Note: the PDK is modified. The flow below ran on ASAP7 with modified .lib files, in which the cells' delays, pin capacitances and power were randomly rescaled. The results are therefore not those of the original ASAP7. The other PDK files (.lef, .gds, wire RC) are unchanged.

--- config.mk ---
export PLATFORM = asap7
export DESIGN_NAME = fpaddsub_result_packer_flat
export DESIGN_NICKNAME = d
export VERILOG_FILES = /design/src/rtl/fpaddsub_result_packer_if.sv /design/src/rtl/fpaddsub_result_packer.sv /design/src/flat_wrapper.sv
export SDC_FILE = /design/constraint.sdc
export NUM_CORES = 1
export LEC_CHECK = 0
export BUFFER_PORTS_ARGS = -buffer_cell BUFx2_ASAP7_75t_R
export CORE_MARGIN = 2.5
export CORE_UTILIZATION = 60
export CORNER = TC
export DETAILED_ROUTE_END_ITERATION = 16
export PLACE_DENSITY_LB_ADDON = 0.3
export SYNTH_ARGS = -nofsm -noshare
export SYNTH_HDL_FRONTEND = slang
export SYNTH_SLANG_ARGS = --single-unit
export TC_NLDM_LIB_FILES = /design/modified/asap7sc7p5t_AO_RVT_TT_nldm_211120.lib /design/modified/asap7sc7p5t_INVBUF_RVT_TT_nldm_220122.lib /design/modified/asap7sc7p5t_OA_RVT_TT_nldm_211120.lib /design/modified/asap7sc7p5t_SIMPLE_RVT_TT_nldm_211120.lib /design/modified/asap7sc7p5t_SEQ_RVT_TT_nldm_220123.lib
--- constraint.sdc ---
# times in ps, capacitances in fF
create_clock -name clk -period 500 [get_ports clk]
set_input_delay 50 -clock clk [delete_from_list [all_inputs] [get_ports clk]]
set_output_delay 50 -clock clk [all_outputs]
set_load 0.5 [all_outputs]
--- src/rtl/fpaddsub_result_packer_if.sv ---
// fpaddsub_result_packer_if: beat-in / result-out handshake bundle for the FP add/sub result packer
//   master: upstream+downstream side (drives input beat and out_ready)
//   slave : the packer (drives in_ready, out_valid, Result, Flags)
interface fpaddsub_result_packer_if;
    logic        in_valid;
    logic        in_ready;
    logic        Sa;
    logic        Sb;
    logic        op;
    logic [4:0]  InputExc;
    logic        Sr;
    logic [8:0]  Er;
    logic [23:0] Mr;
    logic        G;
    logic        R;
    logic        S;
    logic        out_valid;
    logic        out_ready;
    logic [31:0] Result;
    logic [4:0]  Flags;

    modport master (
        output in_valid, Sa, Sb, op, InputExc, Sr, Er, Mr, G, R, S, out_ready,
        input  in_ready, out_valid, Result, Flags
    );

    modport slave (
        input  in_valid, Sa, Sb, op, InputExc, Sr, Er, Mr, G, R, S, out_ready,
        output in_ready, out_valid, Result, Flags
    );
endinterface

--- src/rtl/fpaddsub_result_packer.sv ---
// fpaddsub_result_packer: 2-stage round (stage 1) and exception-override/pack (stage 2) for FP add/sub
//   clk, rst : clock, async active-high reset
//   io       : slave side of fpaddsub_result_packer_if (valid/ready in, valid/ready out,
//              Result = IEEE-754 single, Flags = {invalid, overflow, underflow, inexact, zero})
module fpaddsub_result_packer (
    input logic                       clk,
    input logic                       rst,
    fpaddsub_result_packer_if.slave   io
);
    logic        adv;
    logic        inc;
    logic [24:0] sum;
    logic [23:0] m_rnd;
    logic [9:0]  e_rnd;
    logic        v1;
    logic        s1_sr;
    logic [9:0]  s1_e;
    logic [23:0] s1_m;
    logic        s1_inx;
    logic        s1_zero;
    logic [4:0]  s1_exc;
    logic        s1_sa;
    logic        s1_sbop;
    logic        s1_eff;
    logic        nan;
    logic        infinf;
    logic        ainf;
    logic        binf;
    logic        ovf;
    logic        unf;
    logic [31:0] res;
    logic [4:0]  flg;

    // Whole pipe moves together; an empty output slot always lets it advance
    assign adv = ~io.out_valid | io.out_ready;
    assign io.in_ready = adv;

    // Round to nearest even; a carry out of the 24-bit mantissa renormalizes to 1.0 and bumps the exponent
    assign inc   = io.G & (io.R | io.S | io.Mr[0]);
    assign sum   = {1'b0, io.Mr} + {24'd0, inc};
    assign m_rnd = sum[24] ? 24'h800000 : sum[23:0];
    assign e_rnd = {1'b0, io.Er} + {9'd0, sum[24]};

    always_ff @(posedge clk or posedge rst) begin
        if (rst) begin
            v1      <= 1'b0;
            s1_sr   <= 1'b0;
            s1_e    <= 10'd0;
            s1_m    <= 24'd0;
            s1_inx  <= 1'b0;
            s1_zero <= 1'b0;
            s1_exc  <= 5'd0;
            s1_sa   <= 1'b0;
            s1_sbop <= 1'b0;
            s1_eff  <= 1'b0;
        end else if (adv) begin
            v1      <= io.in_valid;
            s1_sr   <= io.Sr;
            s1_e    <= e_rnd;
            s1_m    <= m_rnd;
            s1_inx  <= io.G | io.R | io.S;
            s1_zero <= (io.Mr == 24'd0) & ~(io.G | io.R | io.S);
            s1_exc  <= io.InputExc;
            s1_sa   <= io.Sa;
            s1_sbop <= io.Sb ^ io.op;
            s1_eff  <= io.Sa ^ io.Sb ^ io.op;
        end
    end

    // Overrides only apply when the anyExc summary bit is set
    assign nan    = s1_exc[4] & (s1_exc[3] | s1_exc[2]);
    assign infinf = s1_exc[4] & s1_exc[1] & s1_exc[0] & s1_eff;
    assign ainf   = s1_exc[4] & s1_exc[1];
    assign binf   = s1_exc[4] & s1_exc[0];
    assign ovf    = s1_e >= 10'd255;
    assign unf    = (s1_e == 10'd0) | ~s1_m[23];

    always_comb begin
        res = (nan | infinf) ? 32'h7FC00000 :
              ainf           ? {s1_sa, 8'hFF, 23'h0} :
              binf           ? {s1_sbop, 8'hFF, 23'h0} :
              s1_zero        ? {s1_sr, 31'h0} :
              ovf            ? {s1_sr, 8'hFF, 23'h0} :
              unf            ? {s1_sr, 31'h0} :
                               {s1_sr, s1_e[7:0], s1_m[22:0]};
        flg = nan            ? 5'b00000 :
              infinf         ? 5'b10000 :
              (ainf | binf)  ? 5'b00000 :
              s1_zero        ? 5'b00001 :
              ovf            ? 5'b01010 :
              unf            ? 5'b00111 :
                               {3'b000, s1_inx, 1'b0};
    end

    always_ff @(posedge clk or posedge rst) begin
        if (rst) begin
            io.out_valid <= 1'b0;
            io.Result    <= 32'd0;
            io.Flags     <= 5'd0;
        end else if (adv) begin
            io.out_valid <= v1;
            if (v1) begin
                io.Result <= res;
                io.Flags  <= flg;
            end
        end
    end
endmodule

--- src/flat_wrapper.sv ---
// flat-port wrapper written by rule: the top's interface ports become plain ports
module fpaddsub_result_packer_flat 
  (clk, rst, io_in_valid, io_Sa, io_Sb, io_op, io_InputExc, io_Sr, io_Er, io_Mr, io_G, io_R, io_S, io_out_ready, io_in_ready, io_out_valid, io_Result, io_Flags);
  fpaddsub_result_packer_if io_i ();
  input logic clk;
  input logic rst;
  input wire logic [$bits(io_i.in_valid)-1:0] io_in_valid;
  input wire logic [$bits(io_i.Sa)-1:0] io_Sa;
  input wire logic [$bits(io_i.Sb)-1:0] io_Sb;
  input wire logic [$bits(io_i.op)-1:0] io_op;
  input wire logic [$bits(io_i.InputExc)-1:0] io_InputExc;
  input wire logic [$bits(io_i.Sr)-1:0] io_Sr;
  input wire logic [$bits(io_i.Er)-1:0] io_Er;
  input wire logic [$bits(io_i.Mr)-1:0] io_Mr;
  input wire logic [$bits(io_i.G)-1:0] io_G;
  input wire logic [$bits(io_i.R)-1:0] io_R;
  input wire logic [$bits(io_i.S)-1:0] io_S;
  input wire logic [$bits(io_i.out_ready)-1:0] io_out_ready;
  output wire logic [$bits(io_i.in_ready)-1:0] io_in_ready;
  output wire logic [$bits(io_i.out_valid)-1:0] io_out_valid;
  output wire logic [$bits(io_i.Result)-1:0] io_Result;
  output wire logic [$bits(io_i.Flags)-1:0] io_Flags;
  assign io_i.in_valid = io_in_valid;
  assign io_i.Sa = io_Sa;
  assign io_i.Sb = io_Sb;
  assign io_i.op = io_op;
  assign io_i.InputExc = io_InputExc;
  assign io_i.Sr = io_Sr;
  assign io_i.Er = io_Er;
  assign io_i.Mr = io_Mr;
  assign io_i.G = io_G;
  assign io_i.R = io_R;
  assign io_i.S = io_S;
  assign io_i.out_ready = io_out_ready;
  assign io_in_ready = io_i.in_ready;
  assign io_out_valid = io_i.out_valid;
  assign io_Result = io_i.Result;
  assign io_Flags = io_i.Flags;
  fpaddsub_result_packer u_core (.clk(clk), .rst(rst), .io(io_i));
endmodule
--- asap7_excerpts/config.mk ---
# From asap7/config.mk (excerpt)
# A value set with ?= is a default, which the design's own settings replace.
export DONT_USE_CELLS          = *x1p*_ASAP7* *xp*_ASAP7*
export DONT_USE_CELLS          += SDF* ICG*
export IO_PLACER_H             ?= M4
export IO_PLACER_V             ?= M5
export MIN_ROUTING_LAYER       ?= M2
export MIN_CLK_ROUTING_LAYER   ?= M4
export MAX_ROUTING_LAYER       ?= M7
--- asap7_excerpts/tech.lef ---
# From asap7/lef/asap7_tech_1x_201209.lef (excerpt)
LAYER M1
  TYPE ROUTING ;
  DIRECTION VERTICAL ;
  PITCH 0.036 ;
  WIDTH 0.018 ;
END M1
LAYER M2
  TYPE ROUTING ;
  DIRECTION HORIZONTAL ;
  WIDTH 0.018 ;
  PITCH 0.045 0.036 ;
END M2
LAYER M3
  TYPE ROUTING ;
  DIRECTION VERTICAL ;
  PITCH 0.036 ;
  WIDTH 0.018 ;
END M3
LAYER M4
  TYPE ROUTING ;
  DIRECTION HORIZONTAL ;
  PITCH 0.048 ;
  WIDTH 0.024 ;
END M4
LAYER M5
  TYPE ROUTING ;
  DIRECTION VERTICAL ;
  PITCH 0.048 ;
  WIDTH 0.024 ;
END M5
LAYER M6
  TYPE ROUTING ;
  DIRECTION HORIZONTAL ;
  PITCH 0.064 ;
  WIDTH 0.032 ;
END M6
LAYER M7
  TYPE ROUTING ;
  DIRECTION VERTICAL ;
  PITCH 0.064 ;
  WIDTH 0.032 ;
  TYPE ROUTING ;
  DIRECTION VERTICAL ;
END M7
# From asap7/lef/asap7sc7p5t_28_R_1x_220121a.lef (excerpt)
SITE asap7sc7p5t
  CLASS CORE ;
  SIZE 0.054 BY 0.270 ;
END asap7sc7p5t
--- asap7_excerpts/setRC.tcl ---
# From asap7/setRC.tcl (excerpt)
# kohm/um and fF/um, for estimates until the routed wires are extracted.
set_layer_rc -layer M2 -resistance 4.62311E-02 -capacitance 1.84542E-01
set_layer_rc -layer M3 -resistance 3.63251E-02 -capacitance 1.53955E-01
set_layer_rc -layer M4 -resistance 2.03083E-02 -capacitance 1.89434E-01
set_layer_rc -layer M5 -resistance 1.93005E-02 -capacitance 1.71593E-01
set_layer_rc -layer M6 -resistance 1.18619E-02 -capacitance 1.76146E-01
set_layer_rc -layer M7 -resistance 1.25311E-02 -capacitance 1.47030E-01
set_wire_rc -signal -resistance 3.23151E-02 -capacitance 1.73323E-01
set_wire_rc -clock -resistance 5.13971E-02 -capacitance 1.44549E-01
--- asap7_excerpts/modified/cells.lib ---
/* modified .lib (not the original values) */
/* An excerpt, not the whole library; the values are the modified ones that the flow read. Cells:
   for some kinds of gate, the type with the most total area after synthesis (run 1). It also covers
   part of the worst setup path after synthesis (run 1). Some of that path's arcs have their delay
   table, with only the index points near the path's slews and loads. Further tables are examples,
   with their first few index points only. Units and nominal conditions, the same in each file, are
   given once. Everything else is left out. */
/* /design/modified/asap7sc7p5t_AO_RVT_TT_nldm_211120.lib (modified) */
library (asap7sc7p5t_AO_RVT_TT_nldm_211120) {
  delay_model : table_lookup;
  capacitive_load_unit (1,ff);
  leakage_power_unit : "1pW";
  time_unit : "1ps";
  voltage_unit : "1V";
  input_threshold_pct_fall : 50;
  input_threshold_pct_rise : 50;
  nom_voltage : 0.7;
  output_threshold_pct_fall : 50;
  output_threshold_pct_rise : 50;
  slew_lower_threshold_pct_fall : 10;
  slew_lower_threshold_pct_rise : 10;
  slew_upper_threshold_pct_fall : 90;
  slew_upper_threshold_pct_rise : 90;
  lu_table_template (delay_template_7x7_x1) {
    variable_1 : input_net_transition;
    variable_2 : total_output_net_capacitance;
  }
  power_lut_template (power_template_7x7_x1) {
    variable_1 : input_transition_time;
    variable_2 : total_output_net_capacitance;
  }
  cell (AO21x1_ASAP7_75t_R) {
    area : 0.08748;
    leakage_power () {
      value : 150.453;
    }
    pin (Y) {
      direction : output;
      function : "(A1 * A2) + (B)";
      timing () {
        related_pin : "A1";
        timing_sense : positive_unate;
        timing_type : combinational;
        cell_rise (delay_template_7x7_x1) {
          index_1 ("5, 10");
          index_2 ("0.72, 1.44");
          values ( \
            "9.59224, 11.475", \
            "10.2296, 12.1114" \
          );
        }
      }
      internal_power () {
        related_pin : "B";
        when : "(!A1 * !A2)";
        rise_power (power_template_7x7_x1) {
          index_1 ("5, 10");
          index_2 ("0.72, 1.44");
          values ( \
            "0.0596325, 0.0620243", \
            "0.0571781, 0.0594348" \
          );
        }
      }
    }
    pin (A1) {
      direction : input;
      capacitance : 0.695031;
      rise_capacitance : 0.695031;
      fall_capacitance : 0.684349;
    }
    pin (A2) {
      direction : input;
      capacitance : 0.712525;
      rise_capacitance : 0.712525;
      fall_capacitance : 0.712012;
    }
    pin (B) {
      direction : input;
      capacitance : 0.713421;
      rise_capacitance : 0.705637;
      fall_capacitance : 0.713421;
    }
  }
}
/* /design/modified/asap7sc7p5t_INVBUF_RVT_TT_nldm_220122.lib (modified) */
library (asap7sc7p5t_INVBUF_RVT_TT_nldm_211120) {
  lu_table_template (delay_template_7x7_x1) {
    variable_1 : input_net_transition;
    variable_2 : total_output_net_capacitance;
  }
  cell (BUFx2_ASAP7_75t_R) {
    area : 0.0729;
    leakage_power () {
      value : 148.704;
    }
    pin (Y) {
      direction : output;
      function : "A";
    }
    pin (A) {
      direction : input;
      capacitance : 0.550307;
      rise_capacitance : 0.550307;
      fall_capacitance : 0.550257;
    }
  }
  cell (BUFx3_ASAP7_75t_R) {
    area : 0.08748;
    pin (Y) {
      direction : output;
      function : "A";
      timing () {
        related_pin : "A";
        timing_sense : positive_unate;
        timing_type : combinational;
        cell_rise (delay_template_7x7_x1) {
          index_1 ("5, 10, 20");
          index_2 ("2.88, 5.76, 11.52");
          values ( \
            "14.1944, 17.5714, 23.8722", \
            "15.6025, 18.9774, 25.2853", \
            "18.2165, 21.5688, 27.809" \
          );
        }
      }
    }
    pin (A) {
      direction : input;
      capacitance : 0.648478;
      rise_capacitance : 0.648478;
      fall_capacitance : 0.648453;
    }
  }
  cell (INVx1_ASAP7_75t_R) {
    area : 0.04374;
    leakage_power () {
      value : 118.688;
    }
    pin (Y) {
      direction : output;
      function : "!A";
      timing () {
        related_pin : "A";
        timing_sense : negative_unate;
        timing_type : combinational;
        cell_rise (delay_template_7x7_x1) {
          index_1 ("5, 10, 20");
          index_2 ("0.72, 1.44");
          values ( \
            "3.868, 5.5111", \
            "4.87164, 6.5049", \
            "6.49219, 8.55042" \
          );
        }
      }
    }
    pin (A) {
      direction : input;
      capacitance : 0.588932;
      rise_capacitance : 0.588932;
      fall_capacitance : 0.588665;
    }
  }
}
/* /design/modified/asap7sc7p5t_OA_RVT_TT_nldm_211120.lib (modified) */
library (asap7sc7p5t_OA_RVT_TT_nldm_211120) {
  lu_table_template (delay_template_7x7_x1) {
    variable_1 : input_net_transition;
    variable_2 : total_output_net_capacitance;
  }
  cell (OAI21x1_ASAP7_75t_R) {
    area : 0.11664;
    leakage_power () {
      value : 312.39;
    }
    pin (Y) {
      direction : output;
      function : "(!A1 * !A2) + (!B)";
      timing () {
        related_pin : "A1";
        timing_sense : negative_unate;
        timing_type : combinational;
        cell_rise (delay_template_7x7_x1) {
          index_1 ("5, 10, 20");
          index_2 ("0.72, 1.44, 2.88");
          values ( \
            "6.92217, 8.83154, 12.6209", \
            "7.93856, 9.86709, 13.6804", \
            "10.0468, 12.0754, 15.902" \
          );
        }
      }
    }
    pin (A1) {
      direction : input;
      capacitance : 1.1569;
      rise_capacitance : 1.1569;
      fall_capacitance : 1.14093;
    }
    pin (A2) {
      direction : input;
      capacitance : 0.990597;
      rise_capacitance : 0.990597;
      fall_capacitance : 0.990519;
    }
    pin (B) {
      direction : input;
      capacitance : 1.30072;
      rise_capacitance : 1.29849;
      fall_capacitance : 1.30072;
    }
  }
}
/* /design/modified/asap7sc7p5t_SIMPLE_RVT_TT_nldm_211120.lib (modified) */
library (asap7sc7p5t_SIMPLE_RVT_TT_nldm_211120) {
  lu_table_template (delay_template_7x7_x1) {
    variable_1 : input_net_transition;
    variable_2 : total_output_net_capacitance;
  }
  power_lut_template (power_template_7x7_x1) {
    variable_1 : input_transition_time;
    variable_2 : total_output_net_capacitance;
  }
  cell (AND4x1_ASAP7_75t_R) {
    area : 0.10206;
    leakage_power () {
      value : 144.641;
    }
    pin (Y) {
      direction : output;
      function : "(A * B * C * D)";
      timing () {
        related_pin : "B";
        timing_sense : positive_unate;
        timing_type : combinational;
        cell_rise (delay_template_7x7_x1) {
          index_1 ("10, 20, 40");
          index_2 ("0.72, 1.44");
          values ( \
            "24.9954, 28.5687", \
            "26.8715, 30.4362", \
            "30.6464, 34.2531" \
          );
        }
      }
    }
    pin (A) {
      direction : input;
      capacitance : 0.773006;
      rise_capacitance : 0.771502;
      fall_capacitance : 0.773006;
    }
    pin (B) {
      direction : input;
      capacitance : 0.718277;
      rise_capacitance : 0.718277;
      fall_capacitance : 0.70352;
    }
    pin (C) {
      direction : input;
      capacitance : 0.714095;
      rise_capacitance : 0.714095;
      fall_capacitance : 0.696917;
    }
    pin (D) {
      direction : input;
      capacitance : 0.738113;
      rise_capacitance : 0.738113;
      fall_capacitance : 0.721243;
    }
  }
  cell (AND4x2_ASAP7_75t_R) {
    area : 0.11664;
    pin (Y) {
      direction : output;
      function : "(A * B * C * D)";
      timing () {
        related_pin : "B";
        timing_sense : positive_unate;
        timing_type : combinational;
        cell_rise (delay_template_7x7_x1) {
          index_1 ("20, 40");
          index_2 ("2.88, 5.76");
          values ( \
            "36.3783, 42.978", \
            "40.4768, 47.02" \
          );
        }
      }
    }
    pin (A) {
      direction : input;
      capacitance : 0.772333;
      rise_capacitance : 0.771074;
      fall_capacitance : 0.772333;
    }
    pin (B) {
      direction : input;
      capacitance : 0.716502;
      rise_capacitance : 0.716502;
      fall_capacitance : 0.702289;
    }
    pin (C) {
      direction : input;
      capacitance : 0.713288;
      rise_capacitance : 0.713288;
      fall_capacitance : 0.697364;
    }
    pin (D) {
      direction : input;
      capacitance : 0.735561;
      rise_capacitance : 0.735561;
      fall_capacitance : 0.719066;
    }
  }
  cell (NAND2x1_ASAP7_75t_R) {
    area : 0.08748;
    leakage_power () {
      value : 196.156;
    }
    pin (Y) {
      direction : output;
      function : "(!A) + (!B)";
      timing () {
        related_pin : "A";
        timing_sense : negative_unate;
        timing_type : combinational;
        cell_rise (delay_template_7x7_x1) {
          index_1 ("5, 10");
          index_2 ("0.72, 1.44");
          values ( \
            "6.01872, 7.73795", \
            "7.01365, 8.78932" \
          );
        }
      }
    }
    pin (A) {
      direction : input;
      capacitance : 1.33675;
      rise_capacitance : 1.33675;
      fall_capacitance : 1.28786;
    }
    pin (B) {
      direction : input;
      capacitance : 1.33695;
      rise_capacitance : 1.33494;
      fall_capacitance : 1.33695;
    }
  }
  cell (NOR2x1_ASAP7_75t_R) {
    area : 0.08748;
    leakage_power () {
      value : 144.431;
    }
    pin (Y) {
      direction : output;
      function : "(!A * !B)";
      timing () {
        related_pin : "A";
        timing_sense : negative_unate;
        timing_type : combinational;
        cell_rise (delay_template_7x7_x1) {
          index_1 ("5, 10");
          index_2 ("0.72, 1.44");
          values ( \
            "7.97669, 10.388", \
            "9.26898, 11.6994" \
          );
        }
      }
      internal_power () {
        related_pin : "B";
        rise_power (power_template_7x7_x1) {
          index_1 ("5, 10");
          index_2 ("0.72, 1.44, 2.88");
          values ( \
            "0.193869, 0.197668, 0.200399", \
            "0.187722, 0.193569, 0.195191" \
          );
        }
      }
    }
    pin (A) {
      direction : input;
      capacitance : 1.41192;
      rise_capacitance : 1.35888;
      fall_capacitance : 1.41192;
    }
    pin (B) {
      direction : input;
      capacitance : 1.43422;
      rise_capacitance : 1.43422;
      fall_capacitance : 1.43074;
    }
  }
  cell (OR3x1_ASAP7_75t_R) {
    area : 0.08748;
    leakage_power () {
      value : 201.524;
    }
    pin (Y) {
      direction : output;
      function : "(A) + (B) + (C)";
    }
    pin (A) {
      direction : input;
      capacitance : 0.851773;
      rise_capacitance : 0.851773;
      fall_capacitance : 0.848753;
    }
    pin (B) {
      direction : input;
      capacitance : 0.796409;
      rise_capacitance : 0.78011;
      fall_capacitance : 0.796409;
    }
    pin (C) {
      direction : input;
      capacitance : 0.796821;
      rise_capacitance : 0.779001;
      fall_capacitance : 0.796821;
    }
  }
  cell (OR3x2_ASAP7_75t_R) {
    area : 0.10206;
    pin (Y) {
      direction : output;
      function : "(A) + (B) + (C)";
      timing () {
        related_pin : "C";
        timing_sense : positive_unate;
        timing_type : combinational;
        cell_rise (delay_template_7x7_x1) {
          index_1 ("10, 20, 40");
          index_2 ("1.44, 2.88, 5.76");
          values ( \
            "10.7025, 12.6346, 16.184", \
            "12.6979, 14.6142, 18.1502", \
            "15.8925, 17.8404, 21.4063" \
          );
        }
      }
    }
    pin (A) {
      direction : input;
      capacitance : 0.851702;
      rise_capacitance : 0.851702;
      fall_capacitance : 0.850632;
    }
    pin (B) {
      direction : input;
      capacitance : 0.793601;
      rise_capacitance : 0.777227;
      fall_capacitance : 0.793601;
    }
    pin (C) {
      direction : input;
      capacitance : 0.835877;
      rise_capacitance : 0.819209;
      fall_capacitance : 0.835877;
    }
  }
  cell (TIEHIx1_ASAP7_75t_R) {
    area : 0.04374;
    leakage_power () {
      value : 1.89396;
    }
    pin (H) {
      direction : output;
      function : "1";
    }
  }
  cell (XOR2x2_ASAP7_75t_R) {
    area : 0.16038;
    leakage_power () {
      value : 354.157;
    }
    pin (Y) {
      direction : output;
      function : "(A * !B) + (!A * B)";
      timing () {
        related_pin : "A";
        timing_sense : positive_unate;
        timing_type : combinational;
        when : "!B";
        cell_rise (delay_template_7x7_x1) {
          index_1 ("5, 10");
          index_2 ("1.44, 2.88, 5.76");
          values ( \
            "17.246, 20.1708, 25.1835", \
            "18.1491, 21.072, 26.0846" \
          );
        }
      }
    }
    pin (A) {
      direction : input;
      capacitance : 1.27996;
      rise_capacitance : 1.16641;
      fall_capacitance : 1.27996;
    }
    pin (B) {
      direction : input;
      capacitance : 1.35112;
      rise_capacitance : 1.35112;
      fall_capacitance : 1.34043;
    }
  }
}
/* /design/modified/asap7sc7p5t_SEQ_RVT_TT_nldm_220123.lib (modified) */
library (asap7sc7p5t_SEQ_RVT_TT_nldm_220123) {
  lu_table_template (delay_template_7x7) {
    variable_1 : input_net_transition;
    variable_2 : total_output_net_capacitance;
  }
  power_lut_template (passive_power_template_7x1) {
    variable_1 : input_transition_time;
  }
  cell (DFFASRHQNx1_ASAP7_75t_R) {
    area : 0.37908;
    leakage_power () {
      value : 386.664;
    }
    pin (QN) {
      direction : output;
      function : "IQN";
      timing () {
        related_pin : "CLK";
        timing_sense : non_unate;
        timing_type : rising_edge;
        cell_rise (delay_template_7x7) {
          index_1 ("5, 10");
          index_2 ("0.72, 1.44");
          values ( \
            "33.3359, 36.7072", \
            "34.457, 37.8271" \
          );
        }
      }
    }
    pin (CLK) {
      direction : input;
      capacitance : 0.629543;
      rise_capacitance : 0.629543;
      fall_capacitance : 0.627091;
      internal_power () {
        when : "(!D * !RESETN * !SETN * !QN)";
        rise_power (passive_power_template_7x1) {
          index_1 ("5, 10");
          values ( \
            "0.168219, 0.166388" \
          );
        }
      }
    }
    pin (D) {
      direction : input;
      capacitance : 0.763883;
      rise_capacitance : 0.763883;
      fall_capacitance : 0.759907;
    }
    pin (RESETN) {
      direction : input;
      capacitance : 1.00611;
      rise_capacitance : 1.00611;
      fall_capacitance : 1.00276;
    }
    pin (SETN) {
      direction : input;
      capacitance : 1.46805;
      rise_capacitance : 1.46505;
      fall_capacitance : 1.46805;
    }
    ff (IQN,IQNN) {
      clear : "!SETN";
      clocked_on : "CLK";
      next_state : "!D";
      preset : "!RESETN";
    }
  }
}
# results with the modified .lib
== Cells and area after synthesis (run 1), for the excerpt's cell types ==
{| class="wikitable"
|+ Cells by type
! cell type !! count !! area (um^2)
|-
| DFFASRHQNx1 || 84 || 31.843
|-
| NOR2x1 || 44 || 3.849
|-
| AO21x1 || 43 || 3.762
|-
| XOR2x2 || 23 || 3.689
|-
| OAI21x1 || 27 || 3.149
|-
| OR3x1 || 25 || 2.187
|-
| INVx1 || 46 || 2.012
|-
| BUFx2 || 22 || 1.604
|-
| AND4x1 || 15 || 1.531
|-
| AND4x2 || 9 || 1.050
|-
| NAND2x1 || 11 || 0.962
|-
| BUFx3 || 3 || 0.262
|-
| OR3x2 || 1 || 0.102
|-
| TIEHIx1 || 1 || 0.044
|-
| other types (24) || 84 || 10.877
|-
| total || 438 || 66.922
|}

== Slew, load and delay along the worst setup path after synthesis (run 1) ==
OpenSTA, ideal clock, no wires.

* Kind: input-to-reg
* Input arrival: 50.0 ps

{| class="wikitable"
|+ Arc by arc
! cell type !! pins !! transitions !! slew at the input (ps) !! output load (fF) !! cell delay (ps) !! arrival at the output (ps)
|-
| BUFx3 || A to Y || rise to rise || 0.0 || 6.20 || 16.6 || 66.6
|-
| AND4x1 || B to Y || rise to rise || 17.8 || 1.23 || 29.0 || 95.6
|-
| AND5x2 || D to Y || rise to rise || 16.4 || 6.22 || 45.6 || 141.3
|-
| AND4x2 || B to Y || rise to rise || 31.8 || 4.49 || 42.5 || 183.7
|-
| AND4x1 || D to Y || rise to rise || 26.2 || 0.82 || 28.8 || 212.5
|-
| OR3x2 || C to Y || rise to rise || 13.4 || 0.76 || 10.5 || 223.0
|}

* Arrival time: 223.0 ps
* Required time: 488.2 ps
* Setup slack: 265.3 ps

# results with the modified .lib
==> results of run 1 <==
[sequential cells by signal, summed over array words and instances, names as in the netlist, 5 cells and up]
signal and flops:
u_core.io.Result 32, u_core.s1_m 24, u_core.s1_e 10, u_core.io.Flags 5
u_core.s1_exc 5
[worst reg2reg max path: stages, from the launching register on]
cell and delay (ps):
DFFASRHQNx1 48, NOR2x1 56, INVx2 73, BUFx3 61
NOR2x1 19, AO21x1 11
[power groups by stage]
stage / Clock, mW / Sequential (mW) / Combinational [mW]
after global routing: 0.126 / 0.157 / 0.128
after detailed placement: 0 / 0.158 / 0.121
after floorplan: 0 / 0.152 / 0.0940
final: 0.119 / 0.155 / 0.120
after global placement: 0 / 0.158 / 0.118
after CTS: 0.119 / 0.155 / 0.121
[final cells by class]
cell class | instances | area (um2)
Timing Repair Buffer | 98 | 7.20
Tap cell | 76 | 2.22
Fill cell | 563 | 28.1
Tie cell | 84 | 3.67
Clock inverter | 2 | 0.233
Multi-Input combinational cell | 277 | 30.5
Sequential cell | 84 | 31.8
Clock buffer | 14 | 1.68
Inverter | 46 | 2.04
[cell usage after synthesis]
library cell | instances | area, um2
AND3x2 | 2 | 0.204
OR5x2 | 1 | 0.131
OA21x2 | 5 | 0.510
AO31x2 | 1 | 0.233
OR2x2 | 2 | 0.175
NAND2x1 | 11 | 0.962
AO21x2 | 2 | 0.204
AND5x1 | 5 | 0.583
OAI22x1 | 3 | 0.437
TIEHIx1 | 1 | 0.0437
BUFx4f | 2 | 0.233
OR4x1 | 10 | 1.02
AND4x1 | 15 | 1.53
XNOR2x2 | 6 | 0.962
OA211x2 | 1 | 0.117
AOI21x1 | 2 | 0.233
NOR2x1 | 44 | 3.85
AND5x2 | 3 | 0.875
AO21x1 | 43 | 3.76
BUFx3 | 3 | 0.262
XOR2x1 | 2 | 0.350
AND3x1 | 15 | 1.31
INVx1 | 46 | 2.01
DFFASRHQNx1 | 84 | 31.8
AOI221x1 | 8 | 1.63
AOI22x1 | 1 | 0.146
BUFx2 | 22 | 1.60
BUFx6f | 3 | 0.437
AO32x1 | 1 | 0.117
XOR2x2 | 23 | 3.69
AO22x1 | 1 | 0.131
AND2x2 | 5 | 0.437
NOR3x1 | 1 | 0.160
OR5x1 | 2 | 0.233
AND4x2 | 9 | 1.05
OAI21x1 | 27 | 3.15
OR3x2 | 1 | 0.102
OR3x1 | 25 | 2.19
[metal layers]
metal | GRT usage (%) | routed length [um]
M2 | 13.8 | 449
M4 | 3.84 | 199
M6 | 0 | 0
M5 | 3.25 | 89
M7 | 0 | 0
M3 | 13.5 | 694
[logic make-up after synthesis]
group | count (synthesis) | synth area share, %
and+or+nand+nor | 151 | 22.1
AOI/OAI and AO/OA | 95 | 15.9
DFF | 84 | 47.6
buffers and inverters | 76 | 6.80
xor gates and xnor gates | 31 | 7.47
other | 1 | 0.0654
[worst max path at each step]
stage                                   start  cells past startpoint               to  slack, ps
final                     u_core.io.out_valid                      3      io_in_ready        176
after global routing      u_core.io.out_valid                      3      io_in_ready        162
after CTS                 u_core.io.out_valid                      3      io_in_ready        175
after detailed placement         io_out_ready                      6  u_core.s1_m[11]        216
after global placement           io_out_ready                      6  u_core.s1_m[10]        219
after floorplan                      io_Mr[2]                      6   u_core.s1_e[8]        265
==> flow_summary.toml, run 1 <==
[route]
wirelength_um = 1430
drt_pass1_iterations = 4
vias_per_cell = 6.90
avgRoutedWirePerCell_um = 2.10
antenna_left = 0
drt_iter0_markers = 117
drc = 0
vias = 4702

[power_and_ir_drop]
p_seq_share_pct = 39.4
totalPowerFinal_uw = 394
p_comb_share_pct = 30.5
p_int_uw = 197
vdd_ir_drop_max_uv = 2070
pwr-share-clk_pct = 30.1
power.density_mw_per_mm2 = 4960
p_sw_uw = 197
switching_share_pct = 49.9
p_leak_nw = 76.8

[clock_tree]
cts_htree_levels = 3
cts-hold-fix-buffers = 0
clk_latency_ps = 56
cts.sinks = 84
ctsRootBufferMaster = "BUFx2"
clockBufferDepth = 2
ctsResizeCount = 0
cts_buffers = 9
postCtsSetupBuffers = 0
cts_tree = "done"
clkTransAtPathRegs_ps = 41

[worst_setup_path]
setup.worst_path.class = "reg2out"
crit_family = "buffers and inverters"
end_kind = "output port"
crit_slowest_cell = "INVx2"
worst_setup_path_start_kind = "flop"
cp_slowest_stage_delay_ps = 69
worstPathArrival_ps = 274
regToRegSetupSlack_ps = 221
crit_buf_inv = 2
crit_fanout = 50
critical_path_required_ps = 450
path_cells = "NOR2x1 -> INVx2 -> BUFx2"
reg2reg_to = "u_core.s1_m[13]"
reg2regPathDepth = 5
r2r_start = "u_core.io.out_valid"

[synth]
yosys_register_bits = 84
syn_avg_cell_area_um2 = 0.153
synth-seq-area-share_pct = 47.6
synth.distinct_cells = 38
yosysWarnings = 1
synth_area_um2 = 66.9
synth_cells = 438

[floorplanning]
die_y_um = 15.6
core_area_um2 = 107
die_x_um = 15.6
io_pins = 88
start_util_pct = 62.3
rows = 38
dieArea_um2 = 242

[sta]
period_needed_ps = 324
fin_setup_tns_ps = 0
skew_ps = 6.72
report.final.slew_viol_count = 0
setup_ws_ps = 176
maxSlewHeadroom_pct = 29.5
final_hold_viol_count = 0
hold_slack_ps = 5.38
tightest_slew_ps = 226
fmaxAchievable_ghz = 3.09
grt_setup_unrepaired = "false"
setup_viol = 0
timing.final.crit_share_pct = 64.8

[finish]
fin_cells = 681
stdcell_area_um2 = 79.4
layout_commonest_cell = "BUFx2"
areaGrowthSynthToFinish_pct = 18.6
nets = 649
final_cell_mix = "BUFx2, DFFASRHQNx1, TIEHIx1, INVx1, NOR2x1"
utilization_pct = 73.8
drive_above_1_share_pct = 29.3
diodes = 0

[grt]
grt_overflow_total = 0
grt_max_degree = 59
grt_pass1_vias = 4303
grt_pass1_wl_um = 2220
track_usage_pct = 6.99

[place]
place_worst_setup_slack_ps = 216
routabilityCongestion = 0.551
placed_cells = 658
port_buffers = 87
hpwl_um = 1110
dpl-instance-area_um2 = 77.0

[run]
maxCapViolCount = 0

[worst_hold_path]
hold_path_end = "u_core.s1_sa"
hold_class = "in2reg"
hp-start = "io_Sa"
min_delay_path_depth = 2

[status]
status = "finished, final reports clean"
(Power assumes the default switching activity.)
==> run 2: changes to the inputs <==
ABC_AREA = 1   (was unset)
CORE_UTILIZATION = 52   (was 60)
clock period = 270 ps   (was 500 ps; I/O delays follow)
# results with the modified .lib
==> flow_summary.toml, run 2 <==
[sta]
skew_ps = 3.41
maxSlewHeadroom_pct = 53.2
fmaxAchievable_ghz = 4.13
timing.final.crit_share_pct = 89.7
final_hold_viol_count = 0
fin_setup_tns_ps = 0
setup_ws_ps = 27.7
tightest_slew_ps = 150
report.final.slew_viol_count = 0
setup_viol = 0
grt_setup_unrepaired = "false"
period_needed_ps = 242

[synth]
synth_area_um2 = 66.9
synth-seq-area-share_pct = 47.6
syn_avg_cell_area_um2 = 0.135
yosysWarnings = 1
yosys-top-cells-area = "DFFASRHQNx1, INVx1, AO32x1"
synth.distinct_cells = 28
yosysTopAreaCell = "DFFASRHQNx1"
synth_top_area_share_pct = 47.6
yosys_register_bits = 84
synthFlopType = "DFFASRHQNx1"
yosys-top-cells-count = "INVx1, DFFASRHQNx1, NAND2x1, OR3x1, NOR2x1"
yosysMostFrequentCell = "INVx1"
synthArstFlopShare_pct = 100
synth_cells = 495

[route]
drc = 0
avgRoutedWirePerCell_um = 1.98
vias_per_cell = 6.69
drt_iter0_markers = 86
wirelength_um = 1530
antenna_left = 0
drt_pass1_iterations = 4
vias = 5168

[floorplanning]
start_util_pct = 53.6
dieArea_um2 = 267
io_pins = 88
die_x_um = 16.3
die_y_um = 16.3
rows = 41
core_area_um2 = 125

[worst_setup_path]
setup.worst_path.class = "reg2out"
crit_buf_inv = 3
r2r_start = "u_core.s1_exc[4]"
path_cells = "NOR2x1 -> INVx1 -> BUFx3 -> BUFx2"
crit_family = "buffers and inverters"
regToRegSetupSlack_ps = 62
end_kind = "output port"
worstPathArrival_ps = 215
cp_slowest_stage_delay_ps = 48
reg2reg_to = "u_core.io.Result[17]"
critical_path_required_ps = 243
crit_slowest_cell = "DFFASRHQNx1"
reg2regPathDepth = 4
crit_fanout = 12
worst_setup_path_start_kind = "flop"

[clock_tree]
clkTransAtPathRegs_ps = 23
ctsRootBufferMaster = "BUFx4"
cts_htree_levels = 3
clockBufferDepth = 2
cts_tree = "done"
cts.sinks = 84
clk_latency_ps = 52
cts_buffers = 9
ctsResizeCount = 0

[status]
status = "finished, final reports clean"

[power_and_ir_drop]
p_sw_uw = 367
p_seq_share_pct = 34.4
switching_share_pct = 48.2
p_int_uw = 394
p_leak_nw = 78.0
pwr-share-clk_pct = 30.1
vdd_ir_drop_max_uv = 5460
power.density_mw_per_mm2 = 9220
p_comb_share_pct = 35.6
totalPowerFinal_uw = 762

[run]
maxCapViolCount = 0

[grt]
grt_pass1_vias = 4845
grt_pass1_wl_um = 2400
grt_overflow_total = 0
grt_max_degree = 48
track_usage_pct = 6.92

[finish]
fill_cells = 667
reg_top3 = "u_core.io.Result (32), u_core.s1_m (24), u_core.s1_e (10)"
regArea_um2 = 31.8
regMostFlops = "u_core.io.Result"
diodes = 0
multi_input_area_um2 = 28.6
drive_above_1_share_pct = 24.9
areaGrowthSynthToFinish_pct = 23.5
final_cell_mix = "INVx1, BUFx2, DFFASRHQNx1, TIEHIx1, NAND2x1"
largest_reg_flops = 32
nets = 735

[place]
hpwl_um = 1210
port_buffers = 87
place_worst_setup_slack_ps = 59.9
routabilityCongestion = 0.583

[worst_hold_path]
hold_class = "in2async"
[run 2: kinds of logic (layout without fill, tap and decap cells)]
group	count (synthesis)	in the layout	synth area share, %
flops	84	84	47.6
other cells	1	84	0.0653
xor+xnor	8	8	1.92
buf+inv	132	244	9.61
simple gates	143	143	19.7
compound gates	127	127	21.2
[run 2: repair_timing]
action	CTS	global route
setup buffers	0	1
hold endpoints to repair	18	2
hold buffers	19	3
setup endpoints to repair	0	1
[run 2: worst max-delay path by stage]
stage,from,endpoint,slack (ps),cells after the start
CTS,u_core.io.out_valid,io_in_ready,6,4
floorplan,rst,u_core.io.Flags[0],72,1
detailed placement,io_Mr[0],u_core.s1_m[15],60,9
finish,u_core.io.out_valid,io_in_ready,28,4
global route,u_core.io.out_valid,io_in_ready,18,4
global placement,io_Mr[0],u_core.s1_m[15],61,9
[run 2: metrics by stage]
| step | util (%) | instance area [um2] | instances | hold slack (ps) |
|---|---|---|---|---|
| floorplan | - | 70.6 | 578 | 28.1 |
| finish | 66.1 | 82.6 | 772 | 2.33 |
| detailed placement | 63.1 | 78.8 | 734 | 37.4 |
| global placement | 63.1 | 78.8 | 734 | 36.8 |
| global route | 66.1 | 82.6 | 772 | 0.486 |
| CTS | 65.9 | 82.3 | 768 | 0.0286 |
[run 2: power groups by stage]
| stage | sequential [mW] | clock, mW | combinational (mW) |
|---|---|---|---|
| global route | 0.265 | 0.241 | 0.288 |
| global placement | 0.268 | 0 | 0.262 |
| finish | 0.262 | 0.229 | 0.271 |
| floorplan | 0.262 | 0 | 0.203 |
| CTS | 0.263 | 0.231 | 0.271 |
| detailed placement | 0.268 | 0 | 0.266 |
[run 2: area by class of cell]
cell class / instances / area share (%)
flip-flops and latches: 84 / 38.5
multi-input cells: 278 / 34.6
repair buffers: 118 / 11.0
inverters: 111 / 5.91
tie cells: 84 / 4.45
well taps: 82 / 2.89
clock buffers: 15 / 2.59
[run 2: metal layers]
| layer | share of wire, % | routed length (um) | GRT usage, % | vias to the layer above |
|---|---|---|---|---|
| M7 | 0 | 0 | 0 | - |
| M6 | 0 | 0 | 0 | 0 |
| M5 | 5.8 | 89 | 3.02 | 0 |
| M4 | 13 | 197 | 2.59 | 59 |
| M3 | 47 | 720 | 13.7 | 360 |
| M2 | 34 | 521 | 14.6 | 2806 |
| M1 | - | - | - | 1943 |
==> run 3: changes to the inputs <==
CELL_PAD_IN_SITES_DETAIL_PLACEMENT = 1   (was unset)
CELL_PAD_IN_SITES_GLOBAL_PLACEMENT = 1   (was unset)
CORE_UTILIZATION = 49   (was 52)
clock period = 310 ps   (was 270 ps; I/O delays follow)
# results with the modified .lib
==> flow_summary.toml, run 3 (same netlist as run 2, synthesis figures left out) <==
[worst_setup_path]
crit_fanout = 12
path_cells = "NOR2x1 -> INVx1 -> BUFx2"
end_kind = "output port"
r2r_start = "u_core.io.out_valid"
crit_slowest_cell = "DFFASRHQNx1"
regToRegSetupSlack_ps = 54
reg2regPathDepth = 5
cp_slowest_stage_delay_ps = 62
worstPathArrival_ps = 231
reg2reg_to = "u_core.io.Result[12]"
critical_path_required_ps = 279
crit_start = "u_core.io.out_valid"
setup.worst_path.class = "reg2out"
worst_setup_path_start_kind = "flop"

[route]
wl_m3_um = 821
drt_iter0_markers = 123
drc = 0
dr_wl_m4_um = 170
avgRoutedWirePerCell_um = 2.14
vias_per_cell = 6.74
vias = 5152
wirelength_um = 1630
m2_length_um = 574
drt_pass1_iterations = 4
antenna_left = 0

[sta]
final_hold_viol_count = 0
timing.final.crit_share_pct = 84.7
tightest_slew_ps = 165
report.final.slew_viol_count = 0
period_needed_ps = 262
skew_ps = 3.90
setup_viol = 0
fmaxAchievable_ghz = 3.81
grt_setup_unrepaired = "false"
maxSlewHeadroom_pct = 48.3
fin_setup_tns_ps = 0

[finish]
diodes = 0
reg_top3 = "u_core.io.Result (32), u_core.s1_m (24), u_core.s1_e (10)"
drive_above_1_share_pct = 23.8
fill_cells = 1060
nets = 724
layout_commonest_cell = "INVx1"
largest_reg_flops = 32
final_cell_mix = "INVx1, BUFx2, DFFASRHQNx1, TIEHIx1, NAND2x1"
utilization_pct = 61.8
areaGrowthSynthToFinish_pct = 21.6
regMostFlops = "u_core.io.Result"

[clock_tree]
cts_buffers = 9
clockBufferDepth = 2
cts.sinks = 84
postCtsSetupBuffers = 0
ctsRootBufferMaster = "BUFx4"
clk_latency_ps = 53
clkTransAtPathRegs_ps = 24
cts_htree_levels = 3
cts_tree = "done"
cts-hold-fix-buffers = 12
ctsResizeCount = 0

[floorplanning]
io_pins = 88
rows = 42
die_x_um = 16.7
die_y_um = 16.7
core_area_um2 = 132
start_util_pct = 50.8
dieArea_um2 = 278

[place]
port_buffers = 87
hpwl_um = 1290
routabilityCongestion = 0.531

[power_and_ir_drop]
p_leak_nw = 76.1
vdd_ir_drop_max_uv = 3570
power.density_mw_per_mm2 = 7960

[worst_hold_path]
hold_class = "in2reg"
hp-start = "io_Mr[16]"
min_delay_path_depth = 4
hold_path_end = "u_core.s1_m[16]"

[grt]
grt_pass1_vias = 4953
grt_max_degree = 48
grt_pass1_wl_um = 2540
track_usage_pct = 7.03
grt_overflow_total = 0

[run]
maxCapViolCount = 0

[status]
status = "finished, final reports clean"
run 3: cell count changes in the layout (fill, tap and decap cells not counted), sizes merged:
| cell | before | now |
|---|---|---|
| BUF | 133 | 122 |
| INV | 111 | 112 |
run 3: area by class of cell:
type	instances	area (um2)	share of cell area [%]
Tap cell	84	2.45	3.01
Timing Repair Buffer	107	8.06	9.91
Inverter	111	4.88	6.00
Tie cell	84	3.67	4.51
Clock buffer	15	1.79	2.20
Multi-Input combinational cell	278	28.6	35.2
Sequential cell	84	31.8	39.1
Clock inverter	1	0.0729	0.0896
run 3: how the worst max path moves through the flow:
stage,endpoint,depth (start not counted)
floorplan,u_core.io.Flags[0],1
global placement,u_core.s1_m[13],6
detailed placement,u_core.io.Result[12],5
CTS,io_in_ready,3
global route,io_in_ready,3
finish,io_in_ready,3
run 3: power breakdown:
group          internal (mW)  switching (mW)  leakage, nW
Sequential             0.198          0.0314         18.9
Clock                 0.0586           0.128         2.69
Combinational         0.0703           0.161         54.5
Total                  0.327           0.320         76.1
run 3: per-layer routing:
metal / vias up / global-route usage (%) / part of all wire, %
M7: - / 0 / 0
M6: 0 / 0 / 0
M5: 0 / 2.54 / 4.1
M4: 61 / 2.75 / 10
M3: 293 / 14.6 / 50
M2: 2876 / 14.2 / 35
M1: 1922 / - / -
run 3: per-stage QoR:
stage / setup WS (ps) / std cells / hold slack (ps) / cell area (um2) / total power, mW
2_1_floorplan: 108 / 578 / 32.1 / 70.6 / 0.405
3_5_place_dp: 59.9 / 734 / 37.5 / 78.5 / 0.466
6_report: 47.5 / 764 / 2.60 / 81.4 / 0.648
5_1_grt: 37.6 / 764 / 0.0593 / 81.4 / 0.677
4_1_cts: 45.5 / 762 / 0.561 / 81.3 / 0.652
3_3_place_gp: 69.1 / 734 / 36.7 / 78.5 / 0.460
run 3: critical path: cells and delay by family (launching register included):
kind / cells / cell delay (ps)
buffers and inverters: 2 / 66
flip-flops: 1 / 62
AND/OR/NAND/NOR: 1 / 46
